The PDK used here is ASAP7 with modified .lib files: the timing, capacitance and power values were changed, while the .lef, .gds and wire RC files are unchanged. All results below are for the modified .lib, and differ from what the original PDK gives.

**config.mk**
```make
export PLATFORM = asap7
export DESIGN_NAME = comps_capture
export DESIGN_NICKNAME = d
export VERILOG_FILES = /design/src/rtl/comps_pkg.sv /design/src/rtl/comps_capture_debounce_cell.sv /design/src/rtl/comps_capture.sv
export SDC_FILE = /design/constraint.sdc
export NUM_CORES = 1
export LEC_CHECK = 0
export BC_NLDM_LIB_FILES = /design/modified/asap7sc7p5t_AO_RVT_FF_nldm_211120.lib /design/modified/asap7sc7p5t_INVBUF_RVT_FF_nldm_220122.lib /design/modified/asap7sc7p5t_OA_RVT_FF_nldm_211120.lib /design/modified/asap7sc7p5t_SIMPLE_RVT_FF_nldm_211120.lib /design/modified/asap7sc7p5t_SEQ_RVT_FF_nldm_220123.lib
export BUFFER_PORTS_ARGS = -buffer_cell BUFx4_ASAP7_75t_R
export CAP_MARGIN = 10
export CORE_MARGIN = 1.2
export CORE_UTILIZATION = 49
export CORNER = BC
export CTS_CLUSTER_SIZE = 14
export DETAILED_ROUTE_END_ITERATION = 10
export MAX_ROUTING_LAYER = M5
export PLACE_DENSITY = 0.79
export REMOVE_ABC_BUFFERS = 1
export SYNTH_ARGS = -nofsm -noshare
export SYNTH_HDL_FRONTEND = slang
export SYNTH_HIERARCHICAL = 1
export SYNTH_MINIMUM_KEEP_SIZE = 0
export SYNTH_SLANG_ARGS = --single-unit
```
**constraint.sdc**
```tcl
# times in ps, capacitances in fF
create_clock -name clk -period 210 [get_ports clk]
set_input_delay 10.5 -clock clk [delete_from_list [all_inputs] [get_ports clk]]
set_output_delay 10.5 -clock clk [all_outputs]
set_load 0.5 [all_outputs]
```
**src/rtl/comps_pkg.sv**
```systemverilog
// Shared types and widths for the comparator-capture front end.
// No logic; constants and the capture FSM state type only.
// Imported by comps_capture.
package comps_pkg;

    localparam int N_COMPS = 5;
    localparam int N_RAW   = N_COMPS + 2;

    typedef enum logic {
        ST_OPEN   = 1'b0,
        ST_LOCKED = 1'b1
    } cap_state_t;

endpackage

```
**src/rtl/comps_capture_debounce_cell.sv**
```systemverilog
// Two-flop synchroniser plus run-length debounce for one raw async level.
// Latency: 2 sync edges + DEBOUNCE_CYCLES edges of sustained mismatch.
// No backpressure; a mismatch shorter than DEBOUNCE_CYCLES is discarded.
module debounce_cell #(
    parameter int DEBOUNCE_CYCLES = 16
) (
    input  logic clk,
    input  logic rst_n,
    input  logic raw,
    output logic stable
);

    localparam int CNT_W = $clog2(DEBOUNCE_CYCLES);
    localparam logic [CNT_W-1:0] CNT_LAST = CNT_W'(DEBOUNCE_CYCLES - 1);

    logic             r_sync1;
    logic             r_sync2;
    logic             r_stable;
    logic [CNT_W-1:0] r_cnt;

    // Synchronise, then accept the new level only after DEBOUNCE_CYCLES consecutive mismatches.
    always_ff @(posedge clk) begin
        if (!rst_n) begin
            r_sync1  <= 1'b0;
            r_sync2  <= 1'b0;
            r_stable <= 1'b0;
            r_cnt    <= '0;
        end else begin
            r_sync1 <= raw;
            r_sync2 <= r_sync1;
            if (r_sync2 == r_stable) begin
                r_cnt <= '0;
            end else if (r_cnt == CNT_LAST) begin
                r_stable <= r_sync2;
                r_cnt    <= '0;
            end else begin
                r_cnt <= r_cnt + 1'b1;
            end
        end
    end

    assign stable = r_stable;

endmodule

```
**src/rtl/comps_capture.sv**
```systemverilog
// Debounced switch capture feeding the 7-segment decoder: live or frozen snapshot.
// Latency: DEBOUNCE_CYCLES+3 edges from a held raw input to comps/locked.
// No backpressure; outputs are registered and held for the combinational decoder.
module comps_capture
    import comps_pkg::*;
#(
    parameter int DEBOUNCE_CYCLES = 16
) (
    input  logic               clk,
    input  logic               rst_n,
    input  logic [N_COMPS-1:0] sw_in,
    input  logic               btn_confirm,
    input  logic               btn_clear,
    output logic [N_COMPS-1:0] comps,
    output logic               locked,
    output logic               changed
);

    logic [N_RAW-1:0]   w_raw;
    logic [N_RAW-1:0]   w_stable;
    logic [N_COMPS-1:0] w_stable_sw;
    logic               w_confirm_p;
    logic               w_clear_p;
    logic               w_load;
    logic [N_COMPS-1:0] w_comps_nxt;

    cap_state_t         r_state;
    logic [N_COMPS-1:0] r_comps;
    logic               r_locked;
    logic               r_changed;
    logic               r_confirm_prev;
    logic               r_clear_prev;

    assign w_raw = {btn_clear, btn_confirm, sw_in};

    for (genvar g = 0; g < N_RAW; g++) begin : g_db
        debounce_cell #(
            .DEBOUNCE_CYCLES(DEBOUNCE_CYCLES)
        ) u_db (
            .clk   (clk),
            .rst_n (rst_n),
            .raw   (w_raw[g]),
            .stable(w_stable[g])
        );
    end

    assign w_stable_sw = w_stable[N_COMPS-1:0];
    assign w_confirm_p = w_stable[N_COMPS]   & ~r_confirm_prev;
    assign w_clear_p   = w_stable[N_COMPS+1] & ~r_clear_prev;

    // While open, or on the clear edge out of lock, comps tracks the debounced switches.
    assign w_load      = (r_state == ST_OPEN) | w_clear_p;
    assign w_comps_nxt = w_load ? w_stable_sw : r_comps;

    // Capture FSM with registered comps/locked/changed; clear beats a simultaneous confirm.
    always_ff @(posedge clk) begin
        if (!rst_n) begin
            r_state        <= ST_OPEN;
            r_comps        <= '0;
            r_locked       <= 1'b0;
            r_changed      <= 1'b0;
            r_confirm_prev <= 1'b0;
            r_clear_prev   <= 1'b0;
        end else begin
            r_confirm_prev <= w_stable[N_COMPS];
            r_clear_prev   <= w_stable[N_COMPS+1];
            r_comps        <= w_comps_nxt;
            r_changed      <= (w_comps_nxt != r_comps);
            case (r_state)
                ST_OPEN: begin
                    if (w_confirm_p && !w_clear_p) begin
                        r_state  <= ST_LOCKED;
                        r_locked <= 1'b1;
                    end
                end
                ST_LOCKED: begin
                    if (w_clear_p) begin
                        r_state  <= ST_OPEN;
                        r_locked <= 1'b0;
                    end
                end
                default: begin
                    r_state  <= ST_OPEN;
                    r_locked <= 1'b0;
                end
            endcase
        end
    end

    assign comps   = r_comps;
    assign locked  = r_locked;
    assign changed = r_changed;

endmodule

```
**asap7_excerpts/config.mk**
```make
# From asap7/config.mk (excerpt)
# A value set with ?= is a default, which the design's own settings replace.
export DONT_USE_CELLS          = *x1p*_ASAP7* *xp*_ASAP7*
export DONT_USE_CELLS          += SDF* ICG*
export MIN_ROUTING_LAYER       ?= M2
export MIN_CLK_ROUTING_LAYER   ?= M4
export MAX_ROUTING_LAYER       ?= M7
```
**asap7_excerpts/tech.lef**
```lef
# From asap7/lef/asap7_tech_1x_201209.lef (excerpt)
LAYER M2
  TYPE ROUTING ;
  DIRECTION HORIZONTAL ;
  WIDTH 0.018 ;
  PITCH 0.045 0.036 ;
END M2
LAYER M3
  TYPE ROUTING ;
  DIRECTION VERTICAL ;
  PITCH 0.036 ;
  WIDTH 0.018 ;
END M3
LAYER M4
  TYPE ROUTING ;
  DIRECTION HORIZONTAL ;
  PITCH 0.048 ;
  WIDTH 0.024 ;
END M4
LAYER M5
  TYPE ROUTING ;
  DIRECTION VERTICAL ;
  PITCH 0.048 ;
  WIDTH 0.024 ;
END M5
LAYER M6
  TYPE ROUTING ;
  DIRECTION HORIZONTAL ;
  PITCH 0.064 ;
  WIDTH 0.032 ;
END M6
LAYER M7
  TYPE ROUTING ;
  DIRECTION VERTICAL ;
  PITCH 0.064 ;
  WIDTH 0.032 ;
  TYPE ROUTING ;
  DIRECTION VERTICAL ;
END M7
# From asap7/lef/asap7sc7p5t_28_R_1x_220121a.lef (excerpt)
SITE asap7sc7p5t
  CLASS CORE ;
  SIZE 0.054 BY 0.270 ;
END asap7sc7p5t
```
**asap7_excerpts/setRC.tcl**
```tcl
# From asap7/setRC.tcl (excerpt)
# kohm/um and fF/um, for estimates until the routed wires are extracted.
set_layer_rc -layer M2 -resistance 4.62311E-02 -capacitance 1.84542E-01
set_layer_rc -layer M3 -resistance 3.63251E-02 -capacitance 1.53955E-01
set_layer_rc -layer M4 -resistance 2.03083E-02 -capacitance 1.89434E-01
set_layer_rc -layer M5 -resistance 1.93005E-02 -capacitance 1.71593E-01
set_layer_rc -layer M6 -resistance 1.18619E-02 -capacitance 1.76146E-01
set_layer_rc -layer M7 -resistance 1.25311E-02 -capacitance 1.47030E-01
set_wire_rc -signal -resistance 3.23151E-02 -capacitance 1.73323E-01
set_wire_rc -clock -resistance 5.13971E-02 -capacitance 1.44549E-01
```
**asap7_excerpts/modified/cells.lib**
```liberty
/* Modified .lib (not the original ASAP7 values) */
/* An excerpt, not the whole library; the values are the modified ones that the flow read. It holds,
   for a selection of cell families, the type with the most instances after synthesis (run 1). Some
   cells of the worst setup path after synthesis (run 1) are included. Some of that path's arcs have
   their delay table, with only the index points near the path's slews and loads. The other tables
   are samples, cut to their first index points. All files have the units and conditions of the
   first. Everything else is left out. */
/* /design/modified/asap7sc7p5t_AO_RVT_FF_nldm_211120.lib (modified) */
library (asap7sc7p5t_AO_RVT_FF_nldm_211120) {
  delay_model : table_lookup;
  capacitive_load_unit (1,ff);
  leakage_power_unit : "1pW";
  time_unit : "1ps";
  voltage_unit : "1V";
  input_threshold_pct_fall : 50;
  input_threshold_pct_rise : 50;
  nom_voltage : 0.77;
  output_threshold_pct_fall : 50;
  output_threshold_pct_rise : 50;
  slew_lower_threshold_pct_fall : 10;
  slew_lower_threshold_pct_rise : 10;
  slew_upper_threshold_pct_fall : 90;
  slew_upper_threshold_pct_rise : 90;
  lu_table_template (delay_template_7x7_x1) {
    variable_1 : input_net_transition;
    variable_2 : total_output_net_capacitance;
  }
  cell (AO21x1_ASAP7_75t_R) {
    area : 0.08748;
    leakage_power () {
      value : 167.311;
    }
    pin (Y) {
      direction : output;
      function : "(A1 * A2) + (B)";
      timing () {
        related_pin : "A2";
        timing_sense : positive_unate;
        timing_type : combinational;
        cell_rise (delay_template_7x7_x1) {
          index_1 ("20, 40, 80");
          index_2 ("0.72, 1.44");
          values ( \
            "26.7847, 30.687", \
            "31.3197, 35.1997", \
            "37.4502, 41.4019" \
          );
        }
      }
    }
    pin (A1) {
      direction : input;
      capacitance : 0.477406;
    }
    pin (A2) {
      direction : input;
      capacitance : 0.488313;
    }
    pin (B) {
      direction : input;
      capacitance : 0.488537;
    }
  }
  cell (AO21x2_ASAP7_75t_R) {
    area : 0.10206;
    pin (Y) {
      direction : output;
      function : "(A1 * A2) + (B)";
      timing () {
        related_pin : "A2";
        timing_sense : positive_unate;
        timing_type : combinational;
        cell_rise (delay_template_7x7_x1) {
          index_1 ("10, 20");
          index_2 ("2.88, 5.76");
          values ( \
            "32.0366, 39.3931", \
            "36.4528, 43.7758" \
          );
        }
      }
    }
    pin (A1) {
      direction : input;
      capacitance : 0.477119;
    }
    pin (A2) {
      direction : input;
      capacitance : 0.48938;
    }
    pin (B) {
      direction : input;
      capacitance : 0.489574;
    }
  }
}
/* /design/modified/asap7sc7p5t_INVBUF_RVT_FF_nldm_220122.lib (modified) */
library (asap7sc7p5t_INVBUF_RVT_FF_nldm_211120) {
  lu_table_template (delay_template_7x7_x1) {
    variable_1 : input_net_transition;
    variable_2 : total_output_net_capacitance;
  }
  cell (BUFx6f_ASAP7_75t_R) {
    area : 0.1458;
    leakage_power () {
      value : 566.218;
    }
    pin (Y) {
      direction : output;
      function : "A";
      timing () {
        related_pin : "A";
        timing_sense : positive_unate;
        timing_type : combinational;
        cell_rise (delay_template_7x7_x1) {
          index_1 ("10, 20, 40");
          index_2 ("2.88, 5.76, 11.52");
          values ( \
            "13.9032, 15.7454, 18.9195", \
            "16.6665, 18.5301, 21.7179", \
            "20.4523, 22.3681, 25.6358" \
          );
        }
      }
    }
    pin (A) {
      direction : input;
      capacitance : 1.02653;
    }
  }
  cell (INVx1_ASAP7_75t_R) {
    area : 0.04374;
    leakage_power () {
      value : 56.426;
    }
    pin (Y) {
      direction : output;
      function : "!A";
      timing () {
        related_pin : "A";
        timing_sense : negative_unate;
        timing_type : combinational;
        cell_rise (delay_template_7x7_x1) {
          index_1 ("20, 40");
          index_2 ("0.72, 1.44");
          values ( \
            "10.163, 13.5189", \
            "13.5516, 18.0019" \
          );
        }
      }
    }
    pin (A) {
      direction : input;
      capacitance : 0.499113;
    }
  }
}
/* /design/modified/asap7sc7p5t_OA_RVT_FF_nldm_211120.lib (modified) */
library (asap7sc7p5t_OA_RVT_FF_nldm_211120) {
  lu_table_template (delay_template_7x7_x1) {
    variable_1 : input_net_transition;
    variable_2 : total_output_net_capacitance;
  }
  cell (OA211x2_ASAP7_75t_R) {
    area : 0.11664;
    leakage_power () {
      value : 135.14;
    }
    pin (Y) {
      direction : output;
      function : "(A1 * B * C) + (A2 * B * C)";
      timing () {
        related_pin : "A1";
        timing_sense : positive_unate;
        timing_type : combinational;
        cell_rise (delay_template_7x7_x1) {
          index_1 ("5, 10");
          index_2 ("1.44, 2.88");
          values ( \
            "33.1039, 38.0364", \
            "35.5316, 40.3004" \
          );
        }
      }
    }
    pin (A1) {
      direction : input;
      capacitance : 0.470814;
    }
    pin (A2) {
      direction : input;
      capacitance : 0.496265;
    }
    pin (B) {
      direction : input;
      capacitance : 0.380205;
    }
    pin (C) {
      direction : input;
      capacitance : 0.389117;
    }
  }
}
/* /design/modified/asap7sc7p5t_SIMPLE_RVT_FF_nldm_211120.lib (modified) */
library (asap7sc7p5t_SIMPLE_RVT_FF_nldm_250407) {
  lu_table_template (delay_template_7x7) {
    variable_1 : input_net_transition;
    variable_2 : total_output_net_capacitance;
  }
  power_lut_template (power_template_7x7) {
    variable_1 : input_transition_time;
    variable_2 : total_output_net_capacitance;
  }
  cell (AND2x2_ASAP7_75t_R) {
    area : 0.08748;
    pin (Y) {
      direction : output;
      function : "(A * B)";
      timing () {
        related_pin : "B";
        timing_sense : positive_unate;
        timing_type : combinational;
        cell_rise (delay_template_7x7) {
          index_1 ("10, 20, 40");
          index_2 ("1.44, 2.88, 5.76");
          values ( \
            "18.4085, 21.2841, 26.2653", \
            "21.4751, 24.3492, 29.354", \
            "25.53, 28.4622, 33.5251" \
          );
        }
      }
    }
    pin (A) {
      direction : input;
      capacitance : 0.542906;
    }
    pin (B) {
      direction : input;
      capacitance : 0.553931;
    }
  }
  cell (AND3x1_ASAP7_75t_R) {
    area : 0.08748;
    cell_leakage_power : 74.7995;
    leakage_power () {
      value : 74.7995;
    }
    pin (Y) {
      direction : output;
      function : "(A * B * C)";
      internal_power () {
        related_pin : "C";
        rise_power (power_template_7x7) {
          index_1 ("5, 10, 20");
          index_2 ("0.72, 1.44");
          values ( \
            "0.311427, 0.319885", \
            "0.302244, 0.310611", \
            "0.293724, 0.299197" \
          );
        }
      }
    }
    pin (A) {
      direction : input;
      capacitance : 0.627189;
    }
    pin (B) {
      direction : input;
      capacitance : 0.587949;
    }
    pin (C) {
      direction : input;
      capacitance : 0.6196;
    }
  }
  cell (NAND2x1_ASAP7_75t_R) {
    area : 0.08748;
    cell_leakage_power : 151.157;
    leakage_power () {
      value : 151.157;
    }
    pin (Y) {
      direction : output;
      function : "(!A) + (!B)";
      timing () {
        related_pin : "A";
        timing_sense : negative_unate;
        timing_type : combinational;
        cell_rise (delay_template_7x7) {
          index_1 ("5, 10, 20");
          index_2 ("0.72, 1.44");
          values ( \
            "7.28964, 9.17177", \
            "8.83034, 10.7237", \
            "11.5566, 13.8094" \
          );
        }
      }
    }
    pin (A) {
      direction : input;
      capacitance : 0.733706;
    }
    pin (B) {
      direction : input;
      capacitance : 0.734774;
    }
  }
  cell (OR4x1_ASAP7_75t_R) {
    area : 0.10206;
    cell_leakage_power : 88.0942;
    leakage_power () {
      value : 88.0942;
    }
    pin (Y) {
      direction : output;
      function : "(A) + (B) + (C) + (D)";
      timing () {
        related_pin : "A";
        timing_sense : positive_unate;
        timing_type : combinational;
        cell_rise (delay_template_7x7) {
          index_1 ("5, 10, 20");
          index_2 ("0.72, 1.44");
          values ( \
            "9.96841, 12.0266", \
            "11.3927, 13.4534", \
            "13.3561, 15.4579" \
          );
        }
      }
    }
    pin (A) {
      direction : input;
      capacitance : 0.551821;
    }
    pin (B) {
      direction : input;
      capacitance : 0.515462;
    }
    pin (C) {
      direction : input;
      capacitance : 0.514361;
    }
    pin (D) {
      direction : input;
      capacitance : 0.529572;
    }
  }
  cell (XOR2x2_ASAP7_75t_R) {
    area : 0.16038;
    cell_leakage_power : 383.26;
    leakage_power () {
      value : 383.26;
    }
    pin (Y) {
      direction : output;
      function : "(A * !B) + (!A * B)";
      timing () {
        related_pin : "A";
        timing_sense : non_unate;
        timing_type : combinational;
        cell_rise (delay_template_7x7) {
          index_1 ("5, 10");
          index_2 ("1.44, 2.88");
          values ( \
            "29.808, 33.1441", \
            "31.7015, 35.0429" \
          );
        }
      }
      internal_power () {
        related_pin : "B";
        rise_power (power_template_7x7) {
          index_1 ("5, 10");
          index_2 ("1.44, 2.88, 5.76");
          values ( \
            "1.18143, 1.19377, 1.21413", \
            "1.17024, 1.18508, 1.20118" \
          );
        }
      }
    }
    pin (A) {
      direction : input;
      capacitance : 0.91616;
    }
    pin (B) {
      direction : input;
      capacitance : 0.995201;
    }
  }
}
/* /design/modified/asap7sc7p5t_SEQ_RVT_FF_nldm_220123.lib (modified) */
library (asap7sc7p5t_SEQ_RVT_FF_nldm_220123) {
  lu_table_template (delay_template_7x7) {
    variable_1 : input_net_transition;
    variable_2 : total_output_net_capacitance;
  }
  power_lut_template (passive_power_template_7x1) {
    variable_1 : input_transition_time;
  }
  cell (DFFHQNx1_ASAP7_75t_R) {
    area : 0.2916;
    leakage_power () {
      value : 296.875;
    }
    pin (QN) {
      direction : output;
      function : "IQN";
      timing () {
        related_pin : "CLK";
        timing_sense : non_unate;
        timing_type : rising_edge;
        cell_fall (delay_template_7x7) {
          index_1 ("5, 10");
          index_2 ("1.44, 2.88");
          values ( \
            "62.9886, 73.1553", \
            "65.6781, 75.8472" \
          );
        }
      }
    }
    pin (CLK) {
      direction : input;
      capacitance : 0.469809;
      internal_power () {
        when : "(!D * !QN)";
        fall_power (passive_power_template_7x1) {
          index_1 ("5, 10");
          values ( \
            "0.802932, 0.796451" \
          );
        }
      }
    }
    pin (D) {
      direction : input;
      capacitance : 0.559215;
    }
    ff (IQN,IQNN) {
      clocked_on : "CLK";
      next_state : "!D";
    }
  }
}
```
Results with the modified .lib:
# Use of the excerpt's cells after synthesis (run 1)
# synth_cells_by_type
cell	count	area_um2
DFFHQNx1	59	17.204
AND3x1	30	2.624
INVx1	29	1.268
AND2x2	28	2.449
NAND2x1	15	1.312
XOR2x2	14	2.245
BUFx6f	10	1.458
OA211x2	7	0.816
OR4x1	7	0.714
AO21x1	6	0.525
AO21x2	1	0.102
other types (8)	29	3.660
total	235	34.380

# Cell delays on the worst setup path before layout (run 1)
# No wires, ideal clock.
# synth_launch
path_kind	register to register
launch_clk_at_ps	0.0
# synth_path_arcs
cell	pins	edges	in_slew_ps	fanout	load_cap_fF	arc_delay_ps	t_out_ps
DFFHQNx1	CLK -> QN	rise -> fall	0.0	3	2.13	65.1	65.1
INVx1	A -> Y	fall -> rise	36.7	1	1.03	14.8	80.0
BUFx6f	A -> Y	rise -> rise	17.8	8	5.55	17.8	97.7
AO21x2	A2 -> Y	rise -> rise	10.0	6	3.03	32.4	130.2
AO21x1	A2 -> Y	rise -> rise	22.0	1	0.55	26.3	156.5
AND2x2	B -> Y	rise -> rise	12.2	1	0.56	17.3	173.8
# synth_path_end
arrival_ps	173.8
required_time_ps	183.5
path_slack_ps	9.6

Results with the modified .lib:
==> impl_metrics.sql, run 1 <==
INSERT INTO impl_metrics (metric_group, metric, value, unit) VALUES
('status', 'status', 'completed', ''),
('power', 'worst_ir_drop_vdd', '0.00318', 'V'),
('sta', 'fin_max_slew_vios', '0', ''),
('cts', 'postCtsSetupRepairBufs', '0', ''),
('global_routing', 'first_global_vias', '1928', ''),
('finish', 'syn_to_final_growth', '15.6', '%'),
('cts', 'cts_tree', 'built', ''),
('global_routing', 'grt.m4_usage', '3.37', '%'),
('cts', 'number_of_levels_in_the_clock_h_tree', '3', ''),
('global_routing', 'grt_first_pass_wirelength', '744', 'um'),
('sta', 'slew-limit-headroom', '77.5', '%'),
('sta', 'fin_skew', '3.34', 'ps'),
('die', 'start_util', '51.0', '%'),
('routing', 'remaining_drc_errors', '0', ''),
('cts', 'clock_tree.root_cell', 'BUFx2', ''),
('finish', 'drive_gt1_share', '42.2', '%'),
('routing', 'drt_wl_total', '419', 'um'),
('cts', 'cts.reportedPaths.clkPinSlew', '21', 'ps'),
('global_routing', 'grt_use_total', '6.69', '%'),
('setup_path', 'criticalPathCategory', 'reg -> reg', ''),
('cts', 'cts.sinks', '59', ''),
('place', 'gp_routability_congestion', '0.530', ''),
('global_routing', 'grt_start_max_net_pins', '46', ''),
('routing', 'wl_per_cell', '1.21', 'um'),
('global_routing', 'grtUsagem2', '10.3', '%'),
('routing', 'detailroute.via_count', '1915', ''),
('setup_path', 'setup.worst_path.start_class', 'flop', ''),
('setup_path', 'crit-reg2reg-launch', 'g_db[6].u_db/stable', ''),
('sta', 'worstMarginPinSlew', '72.0', 'ps'),
('finish', 'finalCoreUtilization', '59.0', '%'),
('place', 'port_buffer_cells', '15', ''),
('min_path', 'timing.hold.worst.class', 'in -> reg', ''),
('job', 'maxCapViolations', '0', ''),
('sta', 'tns', '0', 'ps'),
('yosys', 'synth-seq-cells', '59', ''),
('die', 'coreArea', '67.4', 'um2'),
('routing', 'vias_per_cell', '5.52', ''),
('setup_path', 'worst_ep_required_time', '244', 'ps'),
('finish', 'layout_nets', '293', ''),
('setup_path', 'worst-endpoint-arrival', '225', 'ps'),
('yosys', 'synth.yosys.seq_area_share', '50.0', '%'),
('die', 'dieArea', '116', 'um2'),
('finish', 'final_common_cell', 'DFFHQNx1', ''),
('sta', 'timing.final.crit_period', '191', 'ps'),
('sta', 'hold_viol_final', '0', ''),
('yosys', 'synth_warnings', '39', ''),
('place', 'dp.cells', '311', ''),
('die', 'ioPinCount', '16', ''),
('finish', 'number_of_standard_cells_in_the_layout_taps_in_and_fillers_out', '347', ''),
('sta', 'maxClockFrequency', '5240', 'MHz'),
('finish', 'top_library_cells_by_usage_in_the_layout_fill_and_taps_aside', '59 x DFFHQNx1, 31 x BUFx2, 30 x AND3x1', ''),
('global_routing', 'm3_usage', '9.46', '%'),
('die', 'die_extent_in_y', '10.8', 'um'),
('routing', 'drt_iter0_markers', '56', ''),
('cts', 'ctsLongestPathBuffers', '2', ''),
('global_routing', 'global_route.peak_usage_layer', 'M2', ''),
('cts', 'tritoncts.num_buffers', '9', ''),
('yosys', 'syn_inst', '235', ''),
('yosys', 'post_synth_num_cell_types', '19', ''),
('power', 'power.leakage', '46.7', 'nW'),
('power', 'power_per_cell_area', '17500', 'mW/mm2'),
('place', 'placed_cell_area', '37.1', 'um2'),
('finish', 'antennaDiodeCount', '0', ''),
('setup_path', 'critical_path_peak_fanout', '6', ''),
('die', 'x_dimension_of_the_die', '10.8', 'um'),
('sta', 'post_route_setup_slack', '19.0', 'ps'),
('cts', 'clock_latency_at_the_later_pin_of_the_worst_skew_pair', '46', 'ps'),
('global_routing', 'grt_overflow_total', '0', ''),
('yosys', 'postSynthAreaPerCell', '0.146', 'um2'),
('min_path', 'hold_sp', 'rst_n', ''),
('sta', 'setup_repair_after_global_routing_missed_its_margin', 'no', ''),
('sta', 'finalSetupViolations', '0', ''),
('finish', 'post-route-cell-area', '39.7', 'um2'),
('sta', 'period_share', '91.0', '%'),
('setup_path', 'worst_setup_path_startpoint', 'g_db[6].u_db/stable', ''),
('place', 'dp_hpwl', '289', 'um'),
('place', 'placement.setup.worst_slack', '13.7', 'ps'),
('routing', 'ant_nets', '0', ''),
('routing', 'drt_pre_antenna_iters', '3', ''),
('die', 'rows', '30', ''),
('yosys', 'synth.cell_area', '34.4', 'um2'),
('setup_path', 'end_kind', 'flop', '');
## metrics by stage
stage | hold WS [ps] | power, W
floorplan | 4.46 | 0.000505
global placement | 26.8 | 0.000517
detailed placement | 27.0 | 0.000518
CTS | 6.12 | 0.000702
global route | 3.55 | 0.000716
finish | 4.91 | 0.000696
## cell usage after synthesis
master    number  area [um2]
DFFHQNx1      59        17.2
AND3x1        30        2.62
INVx1         29        1.27
AND2x2        28        2.45
NAND2x1       15        1.31
XOR2x2        14        2.25
BUFx6f        10        1.46
OA211x2        7       0.816
OAI21x1        7       0.816
OR3x1          7       0.612
OR4x1          7       0.714
AO21x1         6       0.525
AOI211x1       5       0.875
XNOR2x2        5       0.802
OA21x2         2       0.204
AND4x2         1       0.117
AO21x2         1       0.102
BUFx4f         1       0.117
OR5x1          1       0.117
## per-layer routing
metal  wire, um  share of wire (%)
M2          179                 43
M3          197                 47
M4           26                6.2
M5           15                3.6
M6            0                  0
M7            0                  0
## registers in the layout, indices dropped and copies added (netlist names)
signal	flops
g_db.u_db/r_cnt	28
g_db.u_db/r_sync1	7
g_db.u_db/r_sync2	7
g_db.u_db/stable	7
comps	5
changed	1
locked	1
r_clear_prev	1
r_confirm_prev	1
r_state	1
## power by group
part           leakage (nW)  internal [W]  switching, W
clock                  1.22     0.0000553      0.000134
combinational          26.4     0.0000210     0.0000141
sequential             19.1      0.000468    0.00000262
## kinds of logic (layout without fill, tap and decap cells)
family / count (synthesis) / in the layout / synth area share, %
buffers and inverters: 40 / 92 / 8.27
DFF: 59 / 59 / 50.0
and+or+nand+nor: 89 / 89 / 23.1
AOI/OAI and AO/OA: 28 / 28 / 9.71
xor gates and xnor gates: 19 / 19 / 8.86
## final timing paths
| kind | end | slack [ps] | cells after the start |
|---|---|---|---|
| worst max-delay path | comps[1] | 19 | 4 |
| worst min-delay path | g_db[5].u_db/r_cnt[1] | 5 | 3 |
| worst max register to register | comps[1] | 19 | 4 |
| worst min register to register | g_db[0].u_db/r_sync2 | 60 | 2 |
## what timing repair did
action	CTS	global route
gates resized for setup	0	0
hold endpoints to repair	22	0
hold buffers	22	0
## critical path: stages, from the launching register on
cell,delay (ps)
DFFHQNx1,68
INVx1,22
AO21x2,42
AO21x1,28
AND2x2,18
## area by class of cell
type	instances	area, um2
sequential	59	17.2
clock buffer	9	0.656
multi-input combinational	136	14.3
inverter	29	1.27
clock inverter	5	0.335
tap	60	1.75
timing repair buffer	49	4.18
fill	357	27.6
(Power assumes the default switching activity.)
==> run 2: changes to the inputs <==
--- a/config.mk
+++ b/config.mk
@@ -6,7 +6,7 @@
 export NUM_CORES = 1
 export LEC_CHECK = 0
 export BC_NLDM_LIB_FILES = /design/modified/asap7sc7p5t_AO_RVT_FF_nldm_211120.lib /design/modified/asap7sc7p5t_INVBUF_RVT_FF_nldm_220122.lib /design/modified/asap7sc7p5t_OA_RVT_FF_nldm_211120.lib /design/modified/asap7sc7p5t_SIMPLE_RVT_FF_nldm_211120.lib /design/modified/asap7sc7p5t_SEQ_RVT_FF_nldm_220123.lib
-export BUFFER_PORTS_ARGS = -buffer_cell BUFx4_ASAP7_75t_R
+export BUFFER_PORTS_ARGS = -buffer_cell BUFx2_ASAP7_75t_R
 export CAP_MARGIN = 10
 export CORE_MARGIN = 1.2
 export CORE_UTILIZATION = 49
Results with the modified .lib:
==> impl_metrics.sql, run 2 (synthesized netlist as in run 1, its figures left out) <==
INSERT INTO impl_metrics (metric_group, metric, value, unit) VALUES
('status', 'status', 'completed', ''),
('setup_path', 'end_kind', 'flop', ''),
('global_routing', 'first_global_vias', '1904', ''),
('power', 'report.power.total', '0.000716', 'W'),
('die', 'ioPinCount', '16', ''),
('die', 'dieArea', '116', 'um2'),
('place', 'dp.cells', '313', ''),
('global_routing', 'grt_overflow_total', '0', ''),
('routing', 'detailroute.via_count', '1967', ''),
('sta', 'worstMarginPinSlew', '80.3', 'ps'),
('cts', 'clock_tree.root_cell', 'BUFx2', ''),
('setup_path', 'setup.worst_path.start_class', 'flop', ''),
('finish', 'num-fill-cells', '343', ''),
('global_routing', 'grt_first_pass_wirelength', '723', 'um'),
('setup_path', 'worst_setup_path_startpoint', 'g_db[6].u_db/stable', ''),
('finish', 'largest_register_ffs', '28', ''),
('place', 'gp_routability_congestion', '0.564', ''),
('routing', 'vias_per_cell', '5.62', ''),
('setup_path', 'worstRegToRegCells', '5', ''),
('power', 'worst_ir_drop_vdd', '0.00322', 'V'),
('die', 'die_extent_in_y', '10.8', 'um'),
('sta', 'timing.final.crit_period', '186', 'ps'),
('routing', 'drt_wl_total', '424', 'um'),
('finish', 'number_of_standard_cells_in_the_layout_taps_in_and_fillers_out', '350', ''),
('cts', 'clock_latency_at_the_later_pin_of_the_worst_skew_pair', '46', 'ps'),
('finish', 'layout_nets', '295', ''),
('place', 'dp_hpwl', '301', 'um'),
('min_path', 'timing.hold.worst.class', 'in -> reg', ''),
('finish', 'final_common_cell', 'DFFHQNx1', ''),
('global_routing', 'grt_use_total', '6.44', '%'),
('sta', 'post_route_setup_slack', '23.9', 'ps'),
('setup_path', 'critical_path_peak_fanout', '7', ''),
('sta', 'finalSetupViolations', '0', ''),
('setup_path', 'slowest_stage', 'DFFHQNx1', ''),
('routing', 'drt_iter0_markers', '55', ''),
('setup_path', 'crit-reg2reg-launch', 'g_db[6].u_db/stable', ''),
('routing', 'remaining_drc_errors', '0', ''),
('finish', 'post-route-cell-area', '39.7', 'um2'),
('setup_path', 'r2r_end', 'locked', ''),
('global_routing', 'grt_start_max_net_pins', '31', ''),
('setup_path', 'worst_ep_required_time', '242', 'ps'),
('cts', 'ctsLongestPathBuffers', '2', ''),
('sta', 'period_share', '88.6', '%'),
('sta', 'setup_repair_after_global_routing_missed_its_margin', 'no', ''),
('setup_path', 'crit_family', 'flip-flops', ''),
('sta', 'hold_viol_final', '0', ''),
('cts', 'cts.reportedPaths.clkPinSlew', '23', 'ps'),
('setup_path', 'crit_path_max_incr_delay', '71', 'ps'),
('place', 'port_buffer_cells', '15', ''),
('power', 'power.leakage', '46.2', 'nW'),
('setup_path', 'path_cells', 'INVx1 > BUFx3 > NAND2x1 > AND4x2 > OA21x2', ''),
('finish', 'syn_to_final_growth', '15.4', '%'),
('setup_path', 'cp-endpoint', 'locked', ''),
('setup_path', 'cp_num_cells', '5', ''),
('place', 'placement.setup.worst_slack', '22.0', 'ps'),
('finish', 'finalCoreUtilization', '58.9', '%'),
('finish', 'largest_register', 'g_db.u_db/r_cnt', ''),
('power', 'power_per_cell_area', '18000', 'mW/mm2'),
('die', 'coreArea', '67.4', 'um2'),
('job', 'maxCapViolations', '0', ''),
('finish', 'top_library_cells_by_usage_in_the_layout_fill_and_taps_aside', '59 x DFFHQNx1, 46 x BUFx2, 30 x AND3x1', ''),
('die', 'x_dimension_of_the_die', '10.8', 'um'),
('die', 'rows', '30', ''),
('sta', 'fin_skew', '4.47', 'ps'),
('die', 'start_util', '51.0', '%'),
('routing', 'drt_pre_antenna_iters', '4', ''),
('setup_path', 'criticalPathCategory', 'reg -> reg', ''),
('routing', 'ant_nets', '0', ''),
('finish', 'drive_gt1_share', '42.8', '%'),
('cts', 'number_of_levels_in_the_clock_h_tree', '3', ''),
('cts', 'cts.sinks', '59', ''),
('setup_path', 'ff2ff_setup_slack', '24', 'ps'),
('finish', 'antennaDiodeCount', '0', ''),
('cts', 'tritoncts.num_buffers', '9', ''),
('sta', 'maxClockFrequency', '5370', 'MHz'),
('min_path', 'hold_sp', 'rst_n', ''),
('setup_path', 'worst-endpoint-arrival', '218', 'ps'),
('setup_path', 'cp.buffers_inverters', '2', ''),
('place', 'placed_cell_area', '36.9', 'um2'),
('sta', 'fin_max_slew_vios', '0', ''),
('cts', 'cts_tree', 'built', ''),
('routing', 'wl_per_cell', '1.21', 'um'),
('sta', 'slew-limit-headroom', '74.9', '%');
run 2: cell count changes in the layout (fill, tap and decap cells not counted), sizes merged:
cell	previous run	this run
BUF	58	61
run 2: final cells by class:
class,count,area [um2],area share (%)
Tap cell,60,1.75,4.41
Timing Repair Buffer,51,3.92,9.89
Multi-Input combinational cell,136,14.3,36.1
Inverter,29,1.27,3.20
Clock inverter,5,0.437,1.10
Sequential cell,59,17.2,43.4
Clock buffer,10,0.758,1.91
run 2: repair_timing:
action / 4_1_cts / 5_1_grt
resized for setup: 0 / 0
hold buffers: 22 / 0
endpoints found under the hold margin: 17 / 0
setup buffers: 0 / 0
run 2: metal layers:
metal | routed length [um] | GRT usage, % | up-vias | share of wire, %
M2 | 178 | 9.75 | 1033 | 42
M5 | 11 | 1.76 | 0 | 2.6
M3 | 204 | 9.63 | 51 | 48
M7 | 0 | - | - | 0
M4 | 28 | 3.15 | 18 | 6.6
M1 | - | - | 865 | -
M6 | 0 | - | 0 | 0
run 2: power by group:
group	internal (W)	switching (W)
combinational	0.0000201	0.0000144
clock	0.0000686	0.000142
sequential	0.000468	0.00000261
total	0.000557	0.000159
run 2: how the worst min path moves through the flow:
stage	end	depth (start not counted)
floorplan	changed	1
global placement	g_db[3].u_db/r_sync1	2
detailed placement	g_db[1].u_db/r_sync1	2
CTS	g_db[3].u_db/r_sync1	5
global route	g_db[3].u_db/r_sync1	5
finish	g_db[5].u_db/r_cnt[1]	3
run 2: stage by stage:
stage,TNS (ps),hold slack [ps]
after global placement,0,20.4
final,0,2.94
after global routing,0,0.739
after floorplan,-20.1,4.46
after CTS,0,2.65
after detailed placement,0,20.7
run 2: worst min-delay path: stages:
cell and delay (ps):
BUFx2 11, BUFx2 29, AND3x1 21
==> run 3: changes to the inputs <==
--- a/config.mk
+++ b/config.mk
@@ -9,12 +9,12 @@
 export BUFFER_PORTS_ARGS = -buffer_cell BUFx2_ASAP7_75t_R
 export CAP_MARGIN = 10
 export CORE_MARGIN = 1.2
-export CORE_UTILIZATION = 49
+export CORE_UTILIZATION = 50
 export CORNER = BC
 export CTS_CLUSTER_SIZE = 14
 export DETAILED_ROUTE_END_ITERATION = 10
 export MAX_ROUTING_LAYER = M5
-export PLACE_DENSITY = 0.79
+export PLACE_DENSITY = 0.8
 export REMOVE_ABC_BUFFERS = 1
 export SYNTH_ARGS = -nofsm -noshare
 export SYNTH_HDL_FRONTEND = slang
Results with the modified .lib:
==> impl_metrics.sql, run 3 (synthesized netlist as in run 1, its figures left out) <==
INSERT INTO impl_metrics (metric_group, metric, value, unit) VALUES
('sta', 'finalSetupViolations', '0', ''),
('global_routing', 'grt_use_total', '6.87', '%'),
('die', 'rows', '30', ''),
('setup_path', 'worst_setup_path_startpoint', 'g_db[6].u_db/stable', ''),
('sta', 'slew-limit-headroom', '75.1', '%'),
('die', 'start_util', '51.7', '%'),
('cts', 'cts.sinks', '59', ''),
('setup_path', 'crit_path_max_incr_delay', '71', 'ps'),
('cts', 'number_of_levels_in_the_clock_h_tree', '3', ''),
('die', 'x_dimension_of_the_die', '10.7', 'um'),
('setup_path', 'setup.worst_path.start_class', 'flop', ''),
('min_path', 'timing.hold.worst.class', 'in -> reg', ''),
('finish', 'antennaDiodeCount', '0', ''),
('setup_path', 'cp_num_cells', '5', ''),
('routing', 'm4_length', '23', 'um'),
('cts', 'clock_tree.root_cell', 'BUFx2', ''),
('sta', 'fin_skew', '3.69', 'ps'),
('finish', 'largest_register', 'g_db.u_db/r_cnt', ''),
('cts', 'cts.hold.buffers_added', '22', ''),
('power', 'psw', '0.000160', 'W'),
('sta', 'hold_viol_final', '0', ''),
('finish', 'drive_gt1_share', '42.8', '%'),
('setup_path', 'worst_ep_required_time', '243', 'ps'),
('place', 'placed_cell_area', '36.8', 'um2'),
('finish', 'layout_nets', '294', ''),
('setup_path', 'critical_path_peak_fanout', '7', ''),
('finish', 'top_library_cells_by_usage_in_the_layout_fill_and_taps_aside', '59 x DFFHQNx1, 46 x BUFx2, 30 x AND3x1', ''),
('finish', 'syn_to_final_growth', '15.2', '%'),
('cts', 'cts_tree', 'built', ''),
('die', 'die_extent_in_y', '10.7', 'um'),
('setup_path', 'worstRegToRegCells', '5', ''),
('setup_path', 'path_cells', 'INVx1 > BUFx3 > NAND2x1 > AND4x2 > OA21x2', ''),
('setup_path', 'end_kind', 'flop', ''),
('sta', 'setup_repair_after_global_routing_missed_its_margin', 'no', ''),
('finish', 'multi_input_area', '14.3', 'um2'),
('routing', 'wl_m2', '175', 'um'),
('setup_path', 'worst-endpoint-arrival', '218', 'ps'),
('place', 'gp_routability_congestion', '0.552', ''),
('sta', 'maxClockFrequency', '5410', 'MHz'),
('setup_path', 'cp.buffers_inverters', '2', ''),
('power', 'power_frac_seq', '66.5', '%'),
('power', 'worst_ir_drop_vdd', '0.00318', 'V'),
('global_routing', 'grt_first_pass_wirelength', '766', 'um'),
('min_path', 'worst_hold_path.num_cells', '5', ''),
('power', 'intPower', '0.000548', 'W'),
('die', 'coreArea', '66.5', 'um2'),
('sta', 'timing.final.crit_period', '185', 'ps'),
('routing', 'wl_per_cell', '1.24', 'um'),
('sta', 'worstMarginPinSlew', '79.7', 'ps'),
('finish', 'final_common_cell', 'DFFHQNx1', ''),
('sta', 'tns', '0', 'ps'),
('finish', 'post-route-cell-area', '39.6', 'um2'),
('setup_path', 'slowest_stage', 'DFFHQNx1', ''),
('routing', 'drt_wl_total', '433', 'um'),
('power', 'power.leakage', '46.1', 'nW'),
('setup_path', 'crit_family', 'flip-flops', ''),
('finish', 'register_area', '17.2', 'um2'),
('routing', 'detailroute.via_count', '1987', ''),
('setup_path', 'criticalPathCategory', 'reg -> reg', ''),
('place', 'dp_hpwl', '314', 'um'),
('routing', 'drt_iter0_markers', '28', ''),
('status', 'status', 'completed', ''),
('place', 'port_buffer_cells', '15', ''),
('setup_path', 'crit-reg2reg-launch', 'g_db[6].u_db/stable', ''),
('finish', 'largest_register_ffs', '28', ''),
('routing', 'remaining_drc_errors', '0', ''),
('global_routing', 'grt_overflow_total', '0', ''),
('routing', 'vias_per_cell', '5.68', ''),
('die', 'dieArea', '114', 'um2'),
('finish', 'num-fill-cells', '341', ''),
('cts', 'clock_latency_at_the_later_pin_of_the_worst_skew_pair', '45', 'ps'),
('routing', 'drt_pre_antenna_iters', '3', ''),
('min_path', 'hold_sp', 'btn_clear', ''),
('die', 'ioPinCount', '16', ''),
('power', 'power_per_cell_area', '17900', 'mW/mm2'),
('cts', 'tritoncts.num_buffers', '9', ''),
('power', 'netSwitchingFraction', '22.6', '%'),
('cts', 'ctsLongestPathBuffers', '2', ''),
('cts', 'cts.reportedPaths.clkPinSlew', '22', 'ps'),
('sta', 'period_share', '88.0', '%'),
('global_routing', 'grt_start_max_net_pins', '30', ''),
('global_routing', 'first_global_vias', '1979', ''),
('job', 'maxCapViolations', '0', ''),
('routing', 'm3_wirelength', '215', 'um'),
('sta', 'fin_max_slew_vios', '0', ''),
('routing', 'ant_nets', '0', ''),
('cts', 'postCtsSetupRepairBufs', '0', ''),
('power', 'clkPwrFrac', '28.6', '%'),
('power', 'combinationalPowerShare', '4.9', '%'),
('cts', 'cts_resized', '0', '');
[run 3: power groups by stage]
stage,combinational [W],sequential [W],clock (W)
after floorplan,0.0000145,0.000491,0
after CTS,0.0000347,0.000471,0.000205
after global routing,0.0000365,0.000471,0.000219
after global placement,0.0000270,0.000489,0
after detailed placement,0.0000276,0.000490,0
final,0.0000347,0.000471,0.000203
[run 3: area by class of cell]
cell class / instances / share of cell area [%]
Clock buffer: 9 / 1.66
Tap cell: 60 / 4.42
Clock inverter: 7 / 1.29
Sequential cell: 59 / 43.4
Timing Repair Buffer: 50 / 9.83
Inverter: 29 / 3.20
Multi-Input combinational cell: 136 / 36.2
[run 3: worst paths after layout]
kind                            slack (ps)                   end
worst max-delay path                    25                locked
worst max register to register          25                locked
worst min register to register          61  g_db[4].u_db/r_sync2
worst min-delay path                     5  g_db[6].u_db/r_sync1
[run 3: worst register-to-register path, stage by stage, from the launching register on]
cell	delay, ps
DFFHQNx1	71
INVx1	12
BUFx3	21
NAND2x1	12
AND4x2	30
OA21x2	28
[run 3: per-layer routing]
metal	track usage [%]	part of all wire, %
M7	-	0
M6	-	0
M5	2.68	4.4
M4	2.47	5.3
M3	10.5	50
M2	10.2	40
[run 3: stage by stage]
stage / util, % / hold WS [ps] / total power (W) / std cells / worst slack [ps]
finish: 59.6 / 5.38 / 0.000708 / 350 / 25.1
global route: 59.6 / 1.19 / 0.000727 / 350 / 21.3
CTS: 59.6 / 3.04 / 0.000711 / 350 / 25.2
detailed placement: 55.4 / 20.6 / 0.000517 / 312 / 20.9
global placement: 55.4 / 20.5 / 0.000516 / 312 / 23.4
floorplan: - / 4.46 / 0.000505 / 224 / -4.02
